The PDK used here is IHP SG13G2 with a modified .lib file: the timing, capacitance and power values were changed, while the .lef, .gds and wire RC files are unchanged. All results below are for the modified .lib, and differ from what the original PDK gives.

[src/rtl/led_breathe_pkg.sv]
// rtl/led_breathe_pkg.sv - shared ramp state encodings, reset constants and width helper for led_breathe
package led_breathe_pkg;

    typedef enum logic [1:0] {
        ST_UP      = 2'd0,
        ST_HOLD_HI = 2'd1,
        ST_DOWN    = 2'd2,
        ST_HOLD_LO = 2'd3
    } ramp_state_t;

    // Red starts dark and rising, green starts bright and falling.
    localparam ramp_state_t RED_RESET_STATE   = ST_UP;
    localparam bit          RED_RESET_FULL    = 1'b0;
    localparam ramp_state_t GREEN_RESET_STATE = ST_DOWN;
    localparam bit          GREEN_RESET_FULL  = 1'b1;

    function automatic int cnt_width(input int n);
        return (n > 1) ? $clog2(n) : 1;
    endfunction

endpackage

[src/rtl/led_ramp.sv]
// rtl/led_ramp.sv - one breathing channel: ramp FSM, duty latch, PWM compare
// Optional LED_GAMMA_EN squares the level before it is latched as duty.
module led_ramp
    import led_breathe_pkg::*;
#(
    parameter int          PWM_BITS    = 8,
    parameter int          HOLD_STEPS  = 16,
    parameter ramp_state_t RESET_STATE = ST_UP,
    parameter bit          RESET_FULL  = 1'b0
) (
    input  logic                i_clock,
    input  logic                i_resetn,
    input  logic                i_enable,
    input  logic                i_step,
    input  logic                i_period_end,
    input  logic [PWM_BITS-1:0] i_pcnt,
    output logic                o_led
);

    localparam int                 HOLD_W    = cnt_width(HOLD_STEPS);
    localparam logic [PWM_BITS-1:0] LVL_MAX   = '1;
    localparam logic [PWM_BITS-1:0] LVL_ONE   = PWM_BITS'(1);
    localparam logic [PWM_BITS-1:0] LVL_RESET = RESET_FULL ? LVL_MAX : '0;
    localparam logic [HOLD_W-1:0]   HOLD_LAST = HOLD_W'(HOLD_STEPS - 1);
    localparam logic [HOLD_W-1:0]   HOLD_ONE  = HOLD_W'(1);

    ramp_state_t         state_q, state_d;
    logic [PWM_BITS-1:0] level_q, level_d;
    logic [HOLD_W-1:0]   hold_q, hold_d;
    logic [PWM_BITS-1:0] duty_q, duty_d;

    always_ff @(posedge i_clock) begin
        if (!i_resetn) begin
            state_q <= RESET_STATE;
            level_q <= LVL_RESET;
            hold_q  <= '0;
            duty_q  <= LVL_RESET;
            o_led   <= 1'b0;
        end else begin
            state_q <= state_d;
            level_q <= level_d;
            hold_q  <= hold_d;
            // duty takes the pre-step level so the waveform only changes at period edges
            if (i_period_end) begin
                duty_q <= duty_d;
            end
            o_led <= i_enable && (i_pcnt < duty_q);
        end
    end

    always_comb begin
        state_d = state_q;
        level_d = level_q;
        hold_d  = hold_q;
        if (i_step) begin
            case (state_q)
                ST_UP: begin
                    if (level_q != LVL_MAX) begin
                        level_d = level_q + LVL_ONE;
                    end
                    if (level_d == LVL_MAX) begin
                        state_d = ST_HOLD_HI;
                        hold_d  = '0;
                    end
                end
                ST_HOLD_HI: begin
                    if (hold_q == HOLD_LAST) begin
                        state_d = ST_DOWN;
                    end else begin
                        hold_d = hold_q + HOLD_ONE;
                    end
                end
                ST_DOWN: begin
                    if (level_q != '0) begin
                        level_d = level_q - LVL_ONE;
                    end
                    if (level_d == '0) begin
                        state_d = ST_HOLD_LO;
                        hold_d  = '0;
                    end
                end
                ST_HOLD_LO: begin
                    if (hold_q == HOLD_LAST) begin
                        state_d = ST_UP;
                    end else begin
                        hold_d = hold_q + HOLD_ONE;
                    end
                end
                default: state_d = RESET_STATE;
            endcase
        end
    end

`ifdef LED_GAMMA_EN
    logic [2*PWM_BITS-1:0] level_sq;
    always_comb begin
        level_sq = {{PWM_BITS{1'b0}}, level_q} * {{PWM_BITS{1'b0}}, level_q};
        duty_d   = PWM_BITS'(level_sq >> PWM_BITS);
    end
`else
    assign duty_d = level_q;
`endif

endmodule

[src/rtl/led_breathe.sv]
// rtl/led_breathe.sv - two-channel antiphase PWM breathing LED driver (top)
// Build option LED_GAMMA_EN enables squared-level duty in each channel.
module led_breathe
    import led_breathe_pkg::*;
#(
    parameter int PWM_BITS     = 8,
    parameter int STEP_PERIODS = 4,
    parameter int HOLD_STEPS   = 16
) (
    input  logic i_clock,
    input  logic i_resetn,
    input  logic i_enable,
    output logic o_led_red,
    output logic o_led_green,
    output logic o_period_tick,
    output logic o_step_tick
);

    localparam int PRE_W = cnt_width(STEP_PERIODS);

    logic [PWM_BITS-1:0] pcnt;
    logic [PRE_W-1:0]    pre;
    logic                period_end;
    logic                step_evt;

    assign period_end = &pcnt;
    assign step_evt   = period_end && i_enable && (pre == PRE_W'(STEP_PERIODS - 1));

    always_ff @(posedge i_clock) begin
        if (!i_resetn) begin
            pcnt          <= '0;
            pre           <= '0;
            o_period_tick <= 1'b0;
            o_step_tick   <= 1'b0;
        end else begin
            pcnt          <= pcnt + PWM_BITS'(1);
            o_period_tick <= period_end;
            o_step_tick   <= step_evt;
            if (step_evt) begin
                pre <= '0;
            end else if (period_end && i_enable) begin
                pre <= pre + PRE_W'(1);
            end
        end
    end

    led_ramp #(
        .PWM_BITS    (PWM_BITS),
        .HOLD_STEPS  (HOLD_STEPS),
        .RESET_STATE (RED_RESET_STATE),
        .RESET_FULL  (RED_RESET_FULL)
    ) u_red (
        .i_clock      (i_clock),
        .i_resetn     (i_resetn),
        .i_enable     (i_enable),
        .i_step       (step_evt),
        .i_period_end (period_end),
        .i_pcnt       (pcnt),
        .o_led        (o_led_red)
    );

    led_ramp #(
        .PWM_BITS    (PWM_BITS),
        .HOLD_STEPS  (HOLD_STEPS),
        .RESET_STATE (GREEN_RESET_STATE),
        .RESET_FULL  (GREEN_RESET_FULL)
    ) u_green (
        .i_clock      (i_clock),
        .i_resetn     (i_resetn),
        .i_enable     (i_enable),
        .i_step       (step_evt),
        .i_period_end (period_end),
        .i_pcnt       (pcnt),
        .o_led        (o_led_green)
    );

endmodule

[config.mk]
export PLATFORM = ihp-sg13g2
export DESIGN_NAME = led_breathe
export DESIGN_NICKNAME = d
export VERILOG_FILES = /design/src/rtl/led_breathe_pkg.sv /design/src/rtl/led_ramp.sv /design/src/rtl/led_breathe.sv
export SDC_FILE = /design/constraint.sdc
export NUM_CORES = 1
export LEC_CHECK = 0
export BUFFER_PORTS_ARGS = -buffer_cell sg13g2_buf_1
export CORE_MARGIN = 20
export CORE_UTILIZATION = 49
export CTS_CLUSTER_SIZE = 4
export DETAILED_ROUTE_END_ITERATION = 7
export LIB_FILES = /design/modified/sg13g2_stdcell_typ_1p20V_25C.lib
export PLACE_DENSITY_LB_ADDON = 0.12
export SETUP_SLACK_MARGIN = 0.15
export SLEW_MARGIN = 20
export SYNTH_ARGS = -nofsm -noshare
export SYNTH_HDL_FRONTEND = slang
export SYNTH_HIERARCHICAL = 1
export SYNTH_SLANG_ARGS = --single-unit
[constraint.sdc]
create_clock -name i_clock -period 3.4 [get_ports i_clock]
set_clock_uncertainty 0.2 [all_clocks]
set_input_delay 0.85 -clock i_clock [delete_from_list [all_inputs] [get_ports i_clock]]
set_output_delay 0.85 -clock i_clock [all_outputs]
set_load 0.02 [all_outputs]
[ihp-sg13g2_excerpts/config.mk]
# Excerpt of ihp-sg13g2/config.mk
# A value set with ?= is a default, which the design's own settings replace.
export DONT_USE_CELLS += \
sg13g2_lgcp_1 \
sg13g2_sighold \
sg13g2_slgcp_1 \
sg13g2_dfrbp_2
export IO_PLACER_V ?= Metal2
export IO_PLACER_H ?= Metal3
export CORE_MARGIN ?= 17.5
export PLACE_DENSITY ?= 0.65
export MIN_ROUTING_LAYER    ?= Metal2
export MAX_ROUTING_LAYER    ?= Metal5
[ihp-sg13g2_excerpts/tech.lef]
# Excerpt of ihp-sg13g2/lef/sg13g2_tech.lef
LAYER Metal2
  TYPE ROUTING ;
  DIRECTION VERTICAL ;
  PITCH 0.48 ;
  WIDTH 0.20 ;
END Metal2
LAYER Metal3
  TYPE ROUTING ;
  DIRECTION HORIZONTAL ;
  PITCH 0.42 ;
  WIDTH 0.20 ;
END Metal3
LAYER Metal4
  TYPE ROUTING ;
  DIRECTION VERTICAL ;
  PITCH 0.48 ;
  WIDTH 0.20 ;
END Metal4
LAYER Metal5
  TYPE ROUTING ;
  DIRECTION HORIZONTAL ;
  PITCH 0.42 ;
  WIDTH 0.20 ;
END Metal5
# Excerpt of ihp-sg13g2/lef/sg13g2_stdcell.lef
SITE CoreSite
  CLASS CORE ;
  SIZE 0.48 BY 3.78 ;
END CoreSite
[ihp-sg13g2_excerpts/setRC.tcl]
# Excerpt of ihp-sg13g2/setRC.tcl
# kohm/um and pF/um, for estimates until the routed wires are extracted.
set_layer_rc -layer Metal2 -resistance 2.53519E-03 -capacitance 1.69121E-04
set_layer_rc -layer Metal3 -resistance 1.54329E-03 -capacitance 1.82832E-04
set_layer_rc -layer Metal4 -resistance 6.31424E-04 -capacitance 1.66454E-04
set_layer_rc -layer Metal5 -resistance 6.84051E-04 -capacitance 8.57431E-05
set_wire_rc -signal -resistance 2.07259E-03 -capacitance 1.73072E-04
set_wire_rc -clock -resistance 2.48603E-03 -capacitance 1.44812E-04
[ihp-sg13g2_excerpts/modified/cells.lib]
/* Modified .lib (not the original IHP SG13G2 values) */
/* An excerpt, not the whole library; the values are the modified ones that the flow read. It holds,
   for a selection of cell families, the type with the most total area after synthesis of run 1. It
   also covers part of the worst setup path after synthesis of run 1. Delay tables are given for
   some arcs of that path, cut to the rows and columns near its slews and loads. Where several
   tables fit an arc's edges, the slowest sets its delay; tables that set no delay on this path are
   left out. The other tables are samples, cut to their first index points. Everything else is left
   out. */
/* /design/modified/sg13g2_stdcell_typ_1p20V_25C.lib (modified) */
library (sg13g2_stdcell_typ_1p20V_25C) {
  delay_model : table_lookup;
  capacitive_load_unit (1,pf);
  leakage_power_unit : "1pW";
  time_unit : "1ns";
  voltage_unit : "1V";
  nom_voltage : 1.2;
  power_lut_template (POWER_7x7ds1) {
    variable_1 : input_transition_time;
    variable_2 : total_output_net_capacitance;
  }
  lu_table_template (TIMING_DELAY_7x7ds1) {
    variable_1 : input_net_transition;
    variable_2 : total_output_net_capacitance;
  }
  power_lut_template (passive_POWER_7x1ds1) {
    variable_1 : input_transition_time;
  }
  cell (sg13g2_a21oi_1) {
    area : 9.072;
    cell_leakage_power : 87.0025;
    pin (Y) {
      direction : "output";
      function : "!((A1*A2)+B1)";
      max_capacitance : 0.3;
      internal_power () {
        related_pin : "B1";
        rise_power (POWER_7x7ds1) {
          index_1 ("0.0186, 0.0966, 0.174");
          index_2 ("0.001, 0.0234");
          values ( \
            "0.00216068, 0.00259179", \
            "0.00210341, 0.00235201", \
            "0.00225179, 0.00227825" \
          );
        }
      }
    }
    pin (A1) {
      direction : "input";
      capacitance : 0.00304406;
      rise_capacitance : 0.00301578;
      fall_capacitance : 0.00307234;
    }
    pin (A2) {
      direction : "input";
      capacitance : 0.00307998;
      rise_capacitance : 0.00312678;
      fall_capacitance : 0.00303319;
    }
    pin (B1) {
      direction : "input";
      capacitance : 0.00290707;
      rise_capacitance : 0.00297829;
      fall_capacitance : 0.00283587;
    }
  }
  cell (sg13g2_a22oi_1) {
    area : 10.8486;
    pin (Y) {
      direction : "output";
      function : "!((A1*A2)+(B1*B2))";
      max_capacitance : 0.3;
      timing () {
        related_pin : "A2";
        timing_sense : negative_unate;
        timing_type : combinational;
        when : "(A1 * B1)";
        cell_rise (TIMING_DELAY_7x7ds1) {
          index_1 ("0.0186, 0.0966");
          index_2 ("0.001, 0.0234");
          values ( \
            "0.057094, 0.178718", \
            "0.0850366, 0.210134" \
          );
        }
      }
    }
    pin (A1) {
      direction : "input";
      capacitance : 0.00313465;
      rise_capacitance : 0.00311138;
      fall_capacitance : 0.00315792;
    }
    pin (A2) {
      direction : "input";
      capacitance : 0.00312665;
      rise_capacitance : 0.00317853;
      fall_capacitance : 0.00307477;
    }
    pin (B1) {
      direction : "input";
      capacitance : 0.00306825;
      rise_capacitance : 0.0032068;
      fall_capacitance : 0.00292971;
    }
    pin (B2) {
      direction : "input";
      capacitance : 0.00304554;
      rise_capacitance : 0.00310958;
      fall_capacitance : 0.00298152;
    }
  }
  cell (sg13g2_and2_1) {
    area : 9.072;
    cell_leakage_power : 70.1811;
    pin (X) {
      direction : "output";
      function : "(A*B)";
      max_capacitance : 0.3;
      timing () {
        related_pin : "B";
        timing_sense : positive_unate;
        timing_type : combinational;
        cell_rise (TIMING_DELAY_7x7ds1) {
          index_1 ("0.0966, 0.174, 0.3294");
          index_2 ("0.001, 0.0234");
          values ( \
            "0.0671761, 0.113133", \
            "0.0810876, 0.127835", \
            "0.101154, 0.149568" \
          );
        }
      }
    }
    pin (A) {
      direction : "input";
      capacitance : 0.00188149;
      rise_capacitance : 0.00188283;
      fall_capacitance : 0.00188015;
    }
    pin (B) {
      direction : "input";
      capacitance : 0.00187673;
      rise_capacitance : 0.00191623;
      fall_capacitance : 0.00183723;
    }
  }
  cell (sg13g2_buf_2) {
    area : 9.072;
    pin (X) {
      direction : "output";
      function : "A";
      max_capacitance : 0.6;
      timing () {
        related_pin : "A";
        timing_sense : positive_unate;
        timing_type : combinational;
        cell_rise (TIMING_DELAY_7x7ds1) {
          index_1 ("0.0186, 0.0966");
          index_2 ("0.001, 0.0468");
          values ( \
            "0.0493401, 0.111058", \
            "0.0822874, 0.144956" \
          );
        }
      }
    }
    pin (A) {
      direction : "input";
      capacitance : 0.00238353;
      rise_capacitance : 0.00242333;
      fall_capacitance : 0.00234372;
    }
  }
  cell (sg13g2_buf_8) {
    area : 23.5872;
    cell_leakage_power : 471.029;
    pin (X) {
      direction : "output";
      function : "A";
      max_capacitance : 2.4;
    }
    pin (A) {
      direction : "input";
      capacitance : 0.00779486;
      rise_capacitance : 0.00792505;
      fall_capacitance : 0.00766468;
    }
  }
  cell (sg13g2_dfrbpq_1) {
    area : 48.9888;
    cell_leakage_power : 352.256;
    pin (Q) {
      direction : "output";
      function : "IQ";
      max_capacitance : 0.3;
      timing () {
        related_pin : "CLK";
        timing_sense : non_unate;
        timing_type : rising_edge;
        cell_rise (TIMING_DELAY_7x7ds1) {
          index_1 ("0.0186, 0.0966, 0.174");
          index_2 ("0.001, 0.0234, 0.039");
          values ( \
            "0.12505, 0.177245, 0.211898", \
            "0.155106, 0.207762, 0.242507", \
            "0.175642, 0.2282, 0.262937" \
          );
        }
      }
    }
    pin (CLK) {
      direction : "input";
      capacitance : 0.00229883;
      rise_capacitance : 0.00246456;
      fall_capacitance : 0.00210549;
      internal_power () {
        rise_power (passive_POWER_7x1ds1) {
          index_1 ("0.0186, 0.0966, 0.174");
          values ( \
            "0.0128143, 0.0123662, 0.0123968" \
          );
        }
      }
    }
    pin (D) {
      direction : "input";
      capacitance : 0.00117828;
      rise_capacitance : 0.00116991;
      fall_capacitance : 0.00118667;
    }
    pin (RESET_B) {
      direction : "input";
      capacitance : 0.00422193;
      rise_capacitance : 0.00423017;
      fall_capacitance : 0.00421506;
    }
    ff (IQ,IQN) {
      clear : "RESET_B'";
      clocked_on : "CLK";
      next_state : "D";
    }
  }
  cell (sg13g2_inv_1) {
    area : 5.4432;
    cell_leakage_power : 49.1425;
    pin (Y) {
      direction : "output";
      function : "!(A)";
      max_capacitance : 0.3;
      timing () {
        related_pin : "A";
        timing_sense : negative_unate;
        timing_type : combinational;
        cell_rise (TIMING_DELAY_7x7ds1) {
          index_1 ("0.0186, 0.0966");
          index_2 ("0.001, 0.0234");
          values ( \
            "0.0123388, 0.0509381", \
            "0.0239, 0.0764274" \
          );
        }
      }
    }
    pin (A) {
      direction : "input";
      capacitance : 0.00298215;
      rise_capacitance : 0.00303597;
      fall_capacitance : 0.00292834;
    }
  }
  cell (sg13g2_mux2_1) {
    area : 18.144;
    cell_leakage_power : 177.364;
    pin (X) {
      direction : "output";
      function : "(!S*A0)+(S*A1)";
      max_capacitance : 0.3;
      timing () {
        related_pin : "A0";
        timing_sense : positive_unate;
        timing_type : combinational;
        cell_rise (TIMING_DELAY_7x7ds1) {
          index_1 ("0.0186, 0.0966, 0.174");
          index_2 ("0.001, 0.0234, 0.039");
          values ( \
            "0.0738744, 0.139909, 0.181417", \
            "0.107082, 0.173428, 0.215026", \
            "0.12968, 0.196861, 0.238592" \
          );
        }
      }
    }
    pin (A0) {
      direction : "input";
      capacitance : 0.00205761;
      rise_capacitance : 0.00208903;
      fall_capacitance : 0.00202618;
    }
    pin (A1) {
      direction : "input";
      capacitance : 0.00213461;
      rise_capacitance : 0.00216591;
      fall_capacitance : 0.00210332;
    }
    pin (S) {
      direction : "input";
      capacitance : 0.00373723;
      rise_capacitance : 0.00377148;
      fall_capacitance : 0.00370298;
    }
  }
  cell (sg13g2_nand2_1) {
    area : 7.2576;
    pin (Y) {
      direction : "output";
      function : "!(A*B)";
      max_capacitance : 0.3;
      timing () {
        related_pin : "B";
        timing_sense : negative_unate;
        timing_type : combinational;
        cell_fall (TIMING_DELAY_7x7ds1) {
          index_1 ("0.0186, 0.0966, 0.174");
          index_2 ("0.001, 0.0234, 0.039");
          values ( \
            "0.0238414, 0.087159, 0.130464", \
            "0.0405922, 0.112241, 0.156079", \
            "0.0503004, 0.133524, 0.179521" \
          );
        }
      }
    }
    pin (A) {
      direction : "input";
      capacitance : 0.00216445;
      rise_capacitance : 0.00219573;
      fall_capacitance : 0.00213317;
    }
    pin (B) {
      direction : "input";
      capacitance : 0.00223359;
      rise_capacitance : 0.00232202;
      fall_capacitance : 0.00214515;
    }
  }
  cell (sg13g2_nand2b_1) {
    area : 9.072;
    cell_leakage_power : 48.8748;
    pin (Y) {
      direction : "output";
      function : "!(!A_N*B)";
      max_capacitance : 0.3;
    }
    pin (A_N) {
      direction : "input";
      capacitance : 0.00168163;
      rise_capacitance : 0.00170407;
      fall_capacitance : 0.0016592;
    }
    pin (B) {
      direction : "input";
      capacitance : 0.00226903;
      rise_capacitance : 0.00235778;
      fall_capacitance : 0.00218028;
    }
  }
  cell (sg13g2_nor2_1) {
    area : 7.2576;
    cell_leakage_power : 64.6803;
    pin (Y) {
      direction : "output";
      function : "!(A+B)";
      max_capacitance : 0.3;
    }
    pin (A) {
      direction : "input";
      capacitance : 0.00310149;
      rise_capacitance : 0.00307242;
      fall_capacitance : 0.00313056;
    }
    pin (B) {
      direction : "input";
      capacitance : 0.00297744;
      rise_capacitance : 0.00305263;
      fall_capacitance : 0.00290225;
    }
  }
  cell (sg13g2_nor3_2) {
    area : 16.3296;
    pin (Y) {
      direction : "output";
      function : "!(A+B+C)";
      max_capacitance : 0.6;
      timing () {
        related_pin : "C";
        timing_sense : negative_unate;
        timing_type : combinational;
        cell_rise (TIMING_DELAY_7x7ds1) {
          index_1 ("0.0186, 0.0966, 0.174");
          index_2 ("0.001, 0.0468");
          values ( \
            "0.0481498, 0.263667", \
            "0.0723085, 0.294153", \
            "0.0871427, 0.325986" \
          );
        }
      }
    }
    pin (A) {
      direction : "input";
      capacitance : 0.00587488;
      rise_capacitance : 0.00580779;
      fall_capacitance : 0.00594198;
    }
    pin (B) {
      direction : "input";
      capacitance : 0.00586684;
      rise_capacitance : 0.00586515;
      fall_capacitance : 0.00586851;
    }
    pin (C) {
      direction : "input";
      capacitance : 0.00568329;
      rise_capacitance : 0.00585801;
      fall_capacitance : 0.00550855;
    }
  }
  cell (sg13g2_o21ai_1) {
    area : 9.072;
    cell_leakage_power : 44.324;
    pin (Y) {
      direction : "output";
      function : "!((A1+A2)*B1)";
      max_capacitance : 0.3;
      timing () {
        related_pin : "A2";
        timing_sense : negative_unate;
        timing_type : combinational;
        cell_rise (TIMING_DELAY_7x7ds1) {
          index_1 ("0.0186, 0.0966, 0.174");
          index_2 ("0.001, 0.0234, 0.039");
          values ( \
            "0.0415235, 0.153618, 0.229853", \
            "0.0624072, 0.178914, 0.255398", \
            "0.0770648, 0.203624, 0.280419" \
          );
        }
      }
      internal_power () {
        related_pin : "B1";
        rise_power (POWER_7x7ds1) {
          index_1 ("0.0186, 0.0966");
          index_2 ("0.001, 0.0234, 0.039");
          values ( \
            "0.00189875, 0.00247455, 0.002466", \
            "0.0017268, 0.00220992, 0.00225361" \
          );
        }
      }
    }
    pin (A1) {
      direction : "input";
      capacitance : 0.00357384;
      rise_capacitance : 0.00367203;
      fall_capacitance : 0.00347566;
    }
    pin (A2) {
      direction : "input";
      capacitance : 0.00354104;
      rise_capacitance : 0.00373919;
      fall_capacitance : 0.00334288;
    }
    pin (B1) {
      direction : "input";
      capacitance : 0.00340221;
      rise_capacitance : 0.0034976;
      fall_capacitance : 0.00330682;
    }
  }
  cell (sg13g2_or2_1) {
    area : 9.072;
    cell_leakage_power : 48.2559;
    pin (X) {
      direction : "output";
      function : "(A+B)";
      max_capacitance : 0.3;
      timing () {
        related_pin : "A";
        timing_sense : positive_unate;
        timing_type : combinational;
        cell_rise (TIMING_DELAY_7x7ds1) {
          index_1 ("0.0186, 0.0966");
          index_2 ("0.001, 0.0234");
          values ( \
            "0.0400204, 0.0868621", \
            "0.0664066, 0.11362" \
          );
        }
      }
    }
    pin (A) {
      direction : "input";
      capacitance : 0.00214781;
      rise_capacitance : 0.00213959;
      fall_capacitance : 0.00215603;
    }
    pin (B) {
      direction : "input";
      capacitance : 0.00199849;
      rise_capacitance : 0.0020436;
      fall_capacitance : 0.00195338;
    }
  }
  cell (sg13g2_tiehi) {
    area : 7.2576;
    cell_leakage_power : 28.4524;
    pin (L_HI) {
      direction : "output";
      function : "1";
    }
  }
  cell (sg13g2_xnor2_1) {
    area : 14.5152;
    cell_leakage_power : 89.5928;
    pin (Y) {
      direction : "output";
      function : "!(A^B)";
      max_capacitance : 0.3;
      timing () {
        related_pin : "A";
        timing_sense : non_unate;
        timing_type : combinational;
        cell_rise (TIMING_DELAY_7x7ds1) {
          index_1 ("0.0186, 0.0966, 0.174");
          index_2 ("0.001, 0.0234, 0.039");
          values ( \
            "0.0489565, 0.167773, 0.248712", \
            "0.073744, 0.196725, 0.277991", \
            "0.0891425, 0.22173, 0.303699" \
          );
        }
      }
    }
    pin (A) {
      direction : "input";
      capacitance : 0.00432878;
      rise_capacitance : 0.00435433;
      fall_capacitance : 0.00430322;
    }
    pin (B) {
      direction : "input";
      capacitance : 0.003918;
      rise_capacitance : 0.0039344;
      fall_capacitance : 0.0039016;
    }
  }
}
(results with the modified .lib)
The excerpt's cells in the synthesized netlist of run 1
instances and area
  library cell                   number  area (um^2)
  dfrbpq_1                       58      2841.4
  o21ai_1                        47      426.4
  a21oi_1                        38      344.7
  nand2b_1                       37      335.7
  nand2_1                        42      304.8
  nor2_1                         34      246.8
  buf_8                          9       212.3
  inv_1                          30      163.3
  and2_1                         13      117.9
  mux2_1                         5       90.7
  or2_1                          7       63.5
  xnor2_1                        4       58.1
  a22oi_1                        5       54.2
  nor3_2                         2       32.7
  buf_2                          3       27.2
  tiehi                          3       21.8
  types not in the excerpt (18)  146     1607.6
  total                          483     6949.0

Cell delays on the worst setup path before layout of run 1
No wires, ideal clock.

launch
  kind = in2reg
  arrival at the input port = 0.8500 ns

arcs
  library cell  arc       edges         slew at the input (ns)  output load (pF)  arc delay (ns)  arrival at the output (ns)
  nand2_1       B to Y    rise to fall  0.0000                  0.0055            0.0322          0.8822
  nor3_2        C to Y    fall to rise  0.0311                  0.0076            0.0832          0.9654
  and2_1        B to X    rise to rise  0.0986                  0.0214            0.1093          1.0747
  buf_2         A to X    rise to rise  0.0646                  0.0228            0.0984          1.1731
  nor2b_1       B_N to Y  rise to rise  0.0516                  0.0054            0.1166          1.2897
  buf_2         A to X    rise to rise  0.0766                  0.0283            0.1110          1.4006
  nand2_1       B to Y    rise to fall  0.0610                  0.0096            0.0589          1.4596
  o21ai_1       A2 to Y   fall to rise  0.0529                  0.0023            0.0574          1.5170
  nand2_1       B to Y    rise to fall  0.0467                  0.0031            0.0360          1.5530
  a22oi_1       A2 to Y   fall to rise  0.0224                  0.0012            0.0594          1.6124

end of the path
  arrival time = 1.6124 ns
  required time = 3.1001 ns
  path slack = 1.4878 ns

(results with the modified .lib)
==> results.txt, run 1 <==
Distinct cells, synth = 34
total number of vias = 3390
sequential share of the synthesized area = 40.9%
Max VDD drop = 0.00234 V
run status = complete, but fails checks
Slowest-stage cell, CP = nor2b_1
Place WS = 1.15 ns
layout cell share with drive strength beyond 1 = 6.28%
Initial Util = 51.7%
clock latency on the worst-skew pair = 0.27 ns
# DRC = 0
CTS Buf Count = 17
hold buffers post-CTS = 0
Min-Delay Path Class = register to register
CP Capture Type = register
Initial DRT Pass Iterations = 4
slowest stage delay, CP = 0.19 ns
post-synthesis register bit count = 58
final cell count without fillers = 573
Post-CTS Resized = 0
Synth area leader = dfrbpq_1
Critical Path RT = 3.38 ns
Pwr Density = 231 mW/mm2
unrepaired setup endpoints after global routing = no
fillcell total = 752
most frequent cells in the layout = 58 x dfrbpq_1, 58 x tiehi, 47 x o21ai_1, 45 x buf_1, 42 x nand2_1
setup TNS = 0 ns
CTS Root Cell = buf_4
Max Root-Sink Buffers = 2
Avg Cell Area, Syn = 14.4 um2
top cell type's share of synthesized area = 40.9%
Metal3 Usage GRT = 10.0%
min Tclk post-route = 1.99 ns
Final WS setup = 1.41 ns
yosys warns = 5
Main synth FF type = dfrbpq_1
DP Cell Count = 550
site row count = 30
critical path class = input pin to register
tap cells = 0
antenna violations before repair = 0
GP Congestion = 0.474
vias in the first global route = 3470
Setup-failing EPs final = 0
Port Buffers = 6
Clk pin slew, worst setup/hold paths = 0.03 ns
fmax = 503 MHz
Die Height = 159 um
final hold violations = 0
ANT cells = 0
die width = 159 um
Critical Path AT = 1.97 ns
Pleak = 202 nW
crit start category = input pin
Slew Viols, Final = 0
cell chain of the critical path = buf_1 -> nand2_1 -> nor3_2 -> and2_1 -> buf_1 -> nor2b_1 -> buf_1 -> a21oi_1 -> a221oi_1 -> and2_1
Routed Antenna Nets = 0
Area Growth Syn to Fin = 11.0%
via/cell ratio = 5.92
die area = 0.0253 mm2
DR iter-0 viols = 162
Routed wire per std cell = 19.8 um
busiest layer in global routing = Metal2
max cap viols = 0
violated checks = fanout limit
CP max FO = 8
Ports = 7
largest net degree at the start of global routing = 17
Total GRT Usage = 6.32%
Final Cycle Share = 58.4%
Metal4 usage = 0%
routed wire length = 11400 um
postcts setup bufs = 0
final-stage net count = 572
most used cell, CP = buf_1
Max-slew headroom = 88.5%
max-fanout violation count = 1
post-DP HPWL = 8430 um
H-tree levels = 4
CTS sink cnt = 58
GRT overflow = 0
Worst-Margin Slew = 0.290 ns
CTS tree = done
Core Region = 0.0134 mm2
Mapped Area = 0.00695 mm2
Metal2 Usage GRT = 16.0%
Synth Instances = 483
synth top area cells = dfrbpq_1 41%, o21ai_1 6.1%, a21oi_1 5.0%
Buf/Inv on CP = 3
global-route wire length before repair = 19500 um
Crit path max-delay family = simple AND/OR/NAND/NOR gates
through the flow:
stage | total power [mW] | area (um2) | hold WS [ns] | utilization, %
2_1_floorplan | 1.07 | 7350 | 0.00326 | -
3_3_place_gp | 1.08 | 7270 | 0.0247 | 54.1
3_5_place_dp | 1.08 | 7270 | 0.0283 | 54.1
4_1_cts | 1.80 | 7710 | 0.0264 | 57.4
5_1_grt | 1.83 | 7710 | 0.0338 | 57.4
6_report | 1.79 | 7710 | 0.0274 | 57.4
kinds of logic (layout without fill, tap and decap cells):
| kind of cell | Yosys count | count (layout) | share of synthesized area [%] |
|---|---|---|---|
| buffers and inverters | 63 | 98 | 8.20 |
| other | 3 | 58 | 0.313 |
| and+or+nand+nor | 241 | 241 | 32.8 |
| DFF | 58 | 58 | 40.9 |
| muxes | 5 | 5 | 1.31 |
| xor gates and xnor gates | 7 | 7 | 1.46 |
| AOI/OAI and AO/OA | 106 | 106 | 15.1 |
state kept, by name (all words and copies together) (netlist names):
register and count:
pcnt 8, u_green/duty_d 8, u_green/duty_q 8, u_red/duty_d 8, u_red/duty_q 8, u_green/hold_q 4
u_red/hold_q 4, pre 2, u_green/state_q 2, u_red/state_q 2, o_period_tick 1, o_step_tick 1
u_green/o_led 1, u_red/o_led 1
final timing paths:
kind / startpoint / to / slack [ns] / cells after the start
setup / recovery: i_enable / u_red/duty_d[5]$_SDFFE_PN0P_ / 1.41 / 10
hold / removal: pre[1]$_SDFFE_PP0P_ / o_step_tick$_SDFF_PN0_ / 0.03 / 1
setup reg to reg: pcnt[6]$_SDFF_PN0_ / u_red/duty_d[5]$_SDFFE_PN0P_ / 1.66 / 9
hold reg to reg: pre[1]$_SDFFE_PP0P_ / o_step_tick$_SDFF_PN0_ / 0.03 / 1
worst register-to-register path, delay by kind of cell (launching register included):
kind / cells / stage delay (ns)
AOI/OAI and AO/OA: 2 / 0.22
DFF: 1 / 0.20
and+or+nand+nor: 5 / 0.73
buffers and inverters: 2 / 0.29
where the power goes:
| group | internal [mW] | total, mW | switching (mW) |
|---|---|---|---|
| Combinational | 0.00850 | 0.0279 | 0.0194 |
| Clock | 0.523 | 0.711 | 0.187 |
| Sequential | 1.04 | 1.05 | 0.00323 |
final cells by class:
| cell class | count | area (um2) | share of cell area, % |
|---|---|---|---|
| clock buffer | 23 | 446 | 5.79 |
| inverter | 30 | 163 | 2.12 |
| multi-input combinational | 359 | 3520 | 45.6 |
| sequential | 58 | 2840 | 36.8 |
| tie | 58 | 421 | 5.46 |
| timing repair buffer | 45 | 327 | 4.23 |
Yosys cell counts (all sizes together), types with 6 or more instances:
master,n
nand3,30
a21o,6
dfrbpq,58
nor3,20
nand2,42
nor2b,15
a21oi,38
nand2b,37
nor4,9
a221oi,10
or2,7
nor2,34
and2,13
nand4,13
and3,7
inv,30
buf,33
o21ai,47
routing by layer:
metal / up-vias / wire, um
Metal1: 1831 / -
Metal4: 0 / 275
Metal3: 47 / 5010
Metal2: 1512 / 6070
Metal5: - / 0
Note: power is estimated with default switching activity, not from simulation.
==> inputs of run 2 (changes only) <==
Clock period 3.4 ns to 2.04 ns, I/O delays scaled along.
(results with the modified .lib)
==> run 2 against run 1 <==
The flow still finishes with violations (fanout limit); clock-buffer cell count did not move; design area about the same; non-clock buffer count is 1 lower; core utilization decreased by 0.054 points; critical path type is now register to register; global-route usage up 0.12 points; largest power group unchanged; first-iteration DRC count shrank 9.9%; sequential share of layout area is essentially flat; combinational power is 68% higher.
==> results.txt, run 2 (synthesized netlist as in run 1, its figures left out) <==
# DRC = 0 (unchanged)
hold buffers post-CTS = 0 (unchanged)
Final Cell Area = 0.00771 mm2 (about the same)
Final WS setup = 0.447 ns (-0.967 ns)
Die Height = 159 um (unchanged)
via/cell ratio = 5.99 (+1.2%)
reg2reg setup slack = 0.45 ns (-1.21 ns)
global-route wire length before repair = 19400 um (-0.29%)
Critical Path RT = 2.02 ns (-1.36 ns)
Initial Util = 51.7% (unchanged)
postcts setup bufs = 0 (unchanged)
layout cell share with drive strength beyond 1 = 6.29% (+0.011 points)
Pwr Density = 386 mW/mm2 (+67%)
min Tclk post-route = 1.59 ns
slowest stage delay, CP = 0.28 ns (+0.09 ns)
CTS Buf Count = 17 (unchanged)
Critical Path AT = 1.57 ns (-0.40 ns)
Clk pin slew, worst setup/hold paths = 0.03 ns (about the same)
CP max FO = 8 (unchanged)
Core Region = 0.0134 mm2 (unchanged)
Overall Power = 2.98 mW (+67%)
Placed Area = 0.00726 mm2 (about the same)
DR iter-0 viols = 146 (-9.9%)
die width = 159 um (unchanged)
routed wire length = 11600 um (+1.8%)
antenna violations before repair = 0 (unchanged)
Slew Viols, Final = 0 (unchanged)
die area = 0.0253 mm2 (unchanged)
CP Capture Type = register
ANT cells = 0 (unchanged)
Final Cycle Share = 78.1%
crit start category = register
Routed wire per std cell = 20.2 um (+2.0%)
GP Congestion = 0.481 (+1.4%)
max cap viols = 0 (unchanged)
Max VDD drop = 0.00629 V (+170%)
fmax = 628 MHz
Routed Antenna Nets = 0 (unchanged)
Area Growth Syn to Fin = 10.9% (about the same)
final-stage net count = 571 (-0.17%)
worst flop-to-flop path endpoint = u_green/duty_d[7]$_SDFFE_PN1P_
most frequent cells in the layout = 58 x dfrbpq_1, 58 x tiehi, 47 x o21ai_1, 44 x buf_1, 42 x nand2_1
Port Buffers = 6 (unchanged)
Crit. Startpoint = pcnt[6]$_SDFF_PN0_
violated checks = fanout limit
Max-slew headroom = 88.7% (+0.25 points)
Worst-Margin Slew = 0.283 ns (-0.00620 ns)
run status = complete, but fails checks
Pleak = 201 nW (-0.42%)
CTS tree = done
clock latency on the worst-skew pair = 0.27 ns (about the same)
final hold violations = 0 (unchanged)
setup TNS = 0 ns (unchanged)
Ports = 7 (unchanged)
unrepaired setup endpoints after global routing = no
Total GRT Usage = 6.44% (+0.12 points)
Place WS = 0.275 ns (-0.870 ns)
Setup-failing EPs final = 0 (unchanged)
cell chain of the critical path = nand4_1 -> nor3_2 -> and2_1 -> nor2b_1 -> buf_1 -> a21oi_1 -> nor2_1 -> o21ai_1
GRT overflow = 0 (unchanged)
vias in the first global route = 3384 (-2.5%)
max-fanout violation count = 1 (unchanged)
CP endpoint = u_green/duty_d[7]$_SDFFE_PN1P_
Post-CTS Resized = 0 (unchanged)
site row count = 30 (unchanged)
Reg2Reg Launch Point = pcnt[6]$_SDFF_PN0_
Initial DRT Pass Iterations = 4 (unchanged)
post-DP HPWL = 8540 um (+1.3%)
CTS sink cnt = 58 (unchanged)
Min-Delay Path Class = register to register
critical path class = register to register
Slowest-stage cell, CP = nor2b_1
tap cells = 0 (unchanged)
largest net degree at the start of global routing = 17 (unchanged)
H-tree levels = 4 (unchanged)
total number of vias = 3426 (+1.1%)
CTS Root Cell = buf_4
R2R depth = 8 (-1)
Max Root-Sink Buffers = 2 (unchanged)
[run 2: worst max-delay path, delay by kind of cell (launching register included)]
kind	cells	cell delay, ns
compound gates	2	0.12
simple gates	5	0.83
flops	1	0.21
buf+inv	1	0.15
[run 2: per-layer routing]
layer | share of wire (%) | vias to the layer above | GRT usage, % | wire length (um)
Metal3 | 45 | 72 | 10.4 | 5180
Metal2 | 52 | 1522 | 16.0 | 6050
Metal5 | 0 | - | 0 | 0
Metal4 | 2.9 | 0 | 0.0178 | 338
Metal1 | - | 1832 | - | -
[run 2: power by group]
| part | switching [mW] | internal [mW] | total (mW) |
|---|---|---|---|
| clock | 0.315 | 0.873 | 1.19 |
| combinational | 0.0326 | 0.0142 | 0.0468 |
| sequential | 0.00516 | 1.74 | 1.74 |
| total | 0.353 | 2.63 | 2.98 |
[run 2: metrics by stage]
stage / std cells / hold slack [ns] / util (%)
2_1_floorplan: 538 / 0.00326 / -
3_3_place_gp: 549 / 0.0153 / 54.0
3_5_place_dp: 549 / 0.0169 / 54.0
4_1_cts: 572 / 0.0206 / 57.3
5_1_grt: 572 / 0.0272 / 57.3
6_report: 572 / 0.0184 / 57.3
[run 2: how the worst min path moves through the flow]
stage	depth (start not counted)	slack, ns	endpoint	from
floorplan	1	0.003	o_step_tick$_SDFF_PN0_	pre[1]$_SDFFE_PP0P_
detailed placement	1	0.02	o_step_tick$_SDFF_PN0_	pre[1]$_SDFFE_PP0P_
global route	1	0.03	o_step_tick$_SDFF_PN0_	pre[1]$_SDFFE_PP0P_
finish	1	0.02	o_step_tick$_SDFF_PN0_	pre[1]$_SDFFE_PP0P_
global placement	1	0.02	o_step_tick$_SDFF_PN0_	pre[1]$_SDFFE_PP0P_
CTS	1	0.02	o_step_tick$_SDFF_PN0_	pre[1]$_SDFFE_PP0P_
[run 2: area by class of cell]
type	instances	area, um2
Clock buffer	23	446
Fill cell	771	5740
Inverter	30	163
Multi-Input combinational cell	359	3520
Sequential cell	58	2840
Tie cell	58	421
Timing Repair Buffer	44	319
==> inputs of run 3 (changes only) <==
Clock period 2.04 ns to 1.5 ns, I/O delays scaled along.
(results with the modified .lib)
==> run 3 against run 2 <==
The flow still finishes with violations (fanout limit); global-route usage grew 0.054 points; flip-flop and latch count unchanged; combinational power grew 60%; cell count up 6.5%; design area is 4.5% higher; register-to-register slack lost 0.26 ns; clock power up 34%; hold slack better by 0.012 ns; wire length grew 1.7%; first-iteration DRC count is 140% higher; critical endpoint is now u_red/duty_d[2]$_SDFFE_PN0P_; largest cell class unchanged; largest power group unchanged; highest routed layer unchanged.
==> results.txt, run 3 (synthesized netlist as in run 1, its figures left out) <==
die area = 0.0253 mm2 (unchanged)
fmax = 764 MHz (+22%)
CTS Root Cell = buf_4
CTS sink cnt = 58 (unchanged)
CP Capture Type = register
Max VDD drop = 0.0144 V (+130%)
Metal2 Routed Length = 6510 um (+7.6%)
violated checks = fanout limit
critical path class = register to register
Min-Delay Path Class = register to register
vias in the first global route = 3472 (+2.6%)
GP Congestion = 0.480 (-0.15%)
via/cell ratio = 5.87 (-2.1%)
routed wire length = 11800 um (+1.7%)
largest net degree at the start of global routing = 17 (unchanged)
Core Region = 0.0134 mm2 (unchanged)
layout cell share with drive strength beyond 1 = 9.20% (+2.9 points)
GRT overflow = 0 (unchanged)
Final Cycle Share = 87.3% (+9.2 points)
Max-slew headroom = 88.9% (+0.25 points)
Routed Antenna Nets = 0 (unchanged)
run status = complete, but fails checks
fin util = 59.9% (+2.6 points)
Port Buffers = 6 (unchanged)
final-stage net count = 608 (+6.5%)
Setup-failing EPs final = 0 (unchanged)
ANT cells = 0 (unchanged)
Overall Power = 4.04 mW (+36%)
Fin Hold WS = 0.0304 ns (+0.0119 ns)
H-tree levels = 4 (unchanged)
Critical Path AT = 1.27 ns (-0.30 ns)
die width = 159 um (unchanged)
Critical Path RT = 1.46 ns (-0.56 ns)
post-DP HPWL = 8650 um (+1.3%)
commonest non-fill, non-tap cell in the layout = buf_1
routed wl Metal4 = 255 um (-25%)
Clk pin slew, worst setup/hold paths = 0.03 ns (about the same)
crit start category = register
site row count = 30 (unchanged)
Worst-Margin Slew = 0.277 ns (-0.00625 ns)
Die Height = 159 um (unchanged)
global-route wire length before repair = 19700 um (+1.1%)
Pwr Density = 502 mW/mm2 (+30%)
Routed wire per std cell = 19.3 um (-4.5%)
min Tclk post-route = 1.31 ns (-0.283 ns)
Ports = 7 (unchanged)
Initial Util = 51.7% (unchanged)
final cell count without fillers = 609 (+6.5%)
clock latency on the worst-skew pair = 0.28 ns (about the same)
CP max FO = 8 (unchanged)
DP Cell Count = 567 (+3.3%)
unrepaired setup endpoints after global routing = yes
antenna violations before repair = 0 (unchanged)
final hold violations = 0 (unchanged)
max cap viols = 0 (unchanged)
CTS Buf Count = 17 (unchanged)
setup TNS = 0 ns (unchanged)
Initial DRT Pass Iterations = 4 (unchanged)
most frequent cells in the layout = 74 x buf_1, 58 x tiehi, 55 x dfrbpq_1, 47 x o21ai_1, 40 x nand2_1
Slew Viols, Final = 0 (unchanged)
Max Root-Sink Buffers = 2 (unchanged)
# DRC = 0 (unchanged)
Total GRT Usage = 6.50% (+0.054 points)
Area Growth Syn to Fin = 15.9%
Pleak = 195 nW (-3.1%)
hold buffers post-CTS = 0 (unchanged)
CTS tree = done
DR iter-0 viols = 347 (+140%)
Metal3 Wirelength = 5000 um (-3.5%)
fillcell total = 746 (-3.2%)
max-fanout violation count = 1 (unchanged)
tap cells = 0 (unchanged)
total number of vias = 3572 (+4.3%)
run 3: cell types whose count changed in the layout (fill, tap and decap cells not counted), moves of 3 or more:
| cell | previous run | this run |
|---|---|---|
| buf_2 | 6 | 11 |
| dfrbpq_1 | 58 | 55 |
| dfrbpq_2 | 0 | 3 |
| buf_1 | 44 | 74 |
run 3: final cells by class:
| type | instances | area, um2 | share of cell area (%) |
|---|---|---|---|
| clock buffer | 23 | 446 | 5.54 |
| inverter | 30 | 163 | 2.03 |
| multi-input combinational | 359 | 3560 | 44.2 |
| sequential | 58 | 2850 | 35.3 |
| tie | 58 | 421 | 5.23 |
| timing repair buffer | 81 | 621 | 7.70 |
run 3: metrics by stage:
stage / setup slack, ns / cell area [um2]
final: 0.190 / 8050
after global routing: 0.112 / 8050
after CTS: 0.153 / 7910
after detailed placement: 0.0349 / 7400
after global placement: 0.0701 / 7400
after floorplan: 0.141 / 7390
run 3: worst paths after layout:
kind / end / startpoint / cells after the start / slack [ns]
hold / removal: u_green/duty_q[4]$_SDFFE_PN1P_ / u_green/duty_q[4]$_SDFFE_PN1P_ / 2 / 0.03
hold reg to reg: u_green/duty_q[4]$_SDFFE_PN1P_ / u_green/duty_q[4]$_SDFFE_PN1P_ / 2 / 0.03
setup / recovery: u_red/duty_d[2]$_SDFFE_PN0P_ / pcnt[5]$_SDFF_PN0_ / 9 / 0.19
setup reg to reg: u_red/duty_d[2]$_SDFFE_PN0P_ / pcnt[5]$_SDFF_PN0_ / 9 / 0.19
run 3: critical path, cell delays in order (launching register included):
cell      delay [ns]
dfrbpq_2        0.14
nand4_1         0.07
buf_4           0.08
nor3_2          0.09
and2_2          0.10
buf_2           0.08
nor2b_2         0.15
buf_8           0.10
o21ai_1         0.04
a221oi_1        0.14
run 3: where the power goes:
part | switching, mW | internal, mW
Sequential | 0.00185 | 2.37
Combinational | 0.0511 | 0.0240
Clock | 0.410 | 1.19
Total | 0.463 | 3.58
run 3: routing by layer:
layer	GRT usage [%]	vias to the layer above	share of wire, %
Metal1	-	1904	-
Metal2	17.0	1594	55
Metal3	9.76	74	42
Metal4	0.0890	0	2.2
Metal5	0	-	0
run 3: timing repair:
item	in CTS	in global routing
setup buffers	6	13
setup endpoints to repair	11	29
pin swaps	1	13
resized for setup	2	13
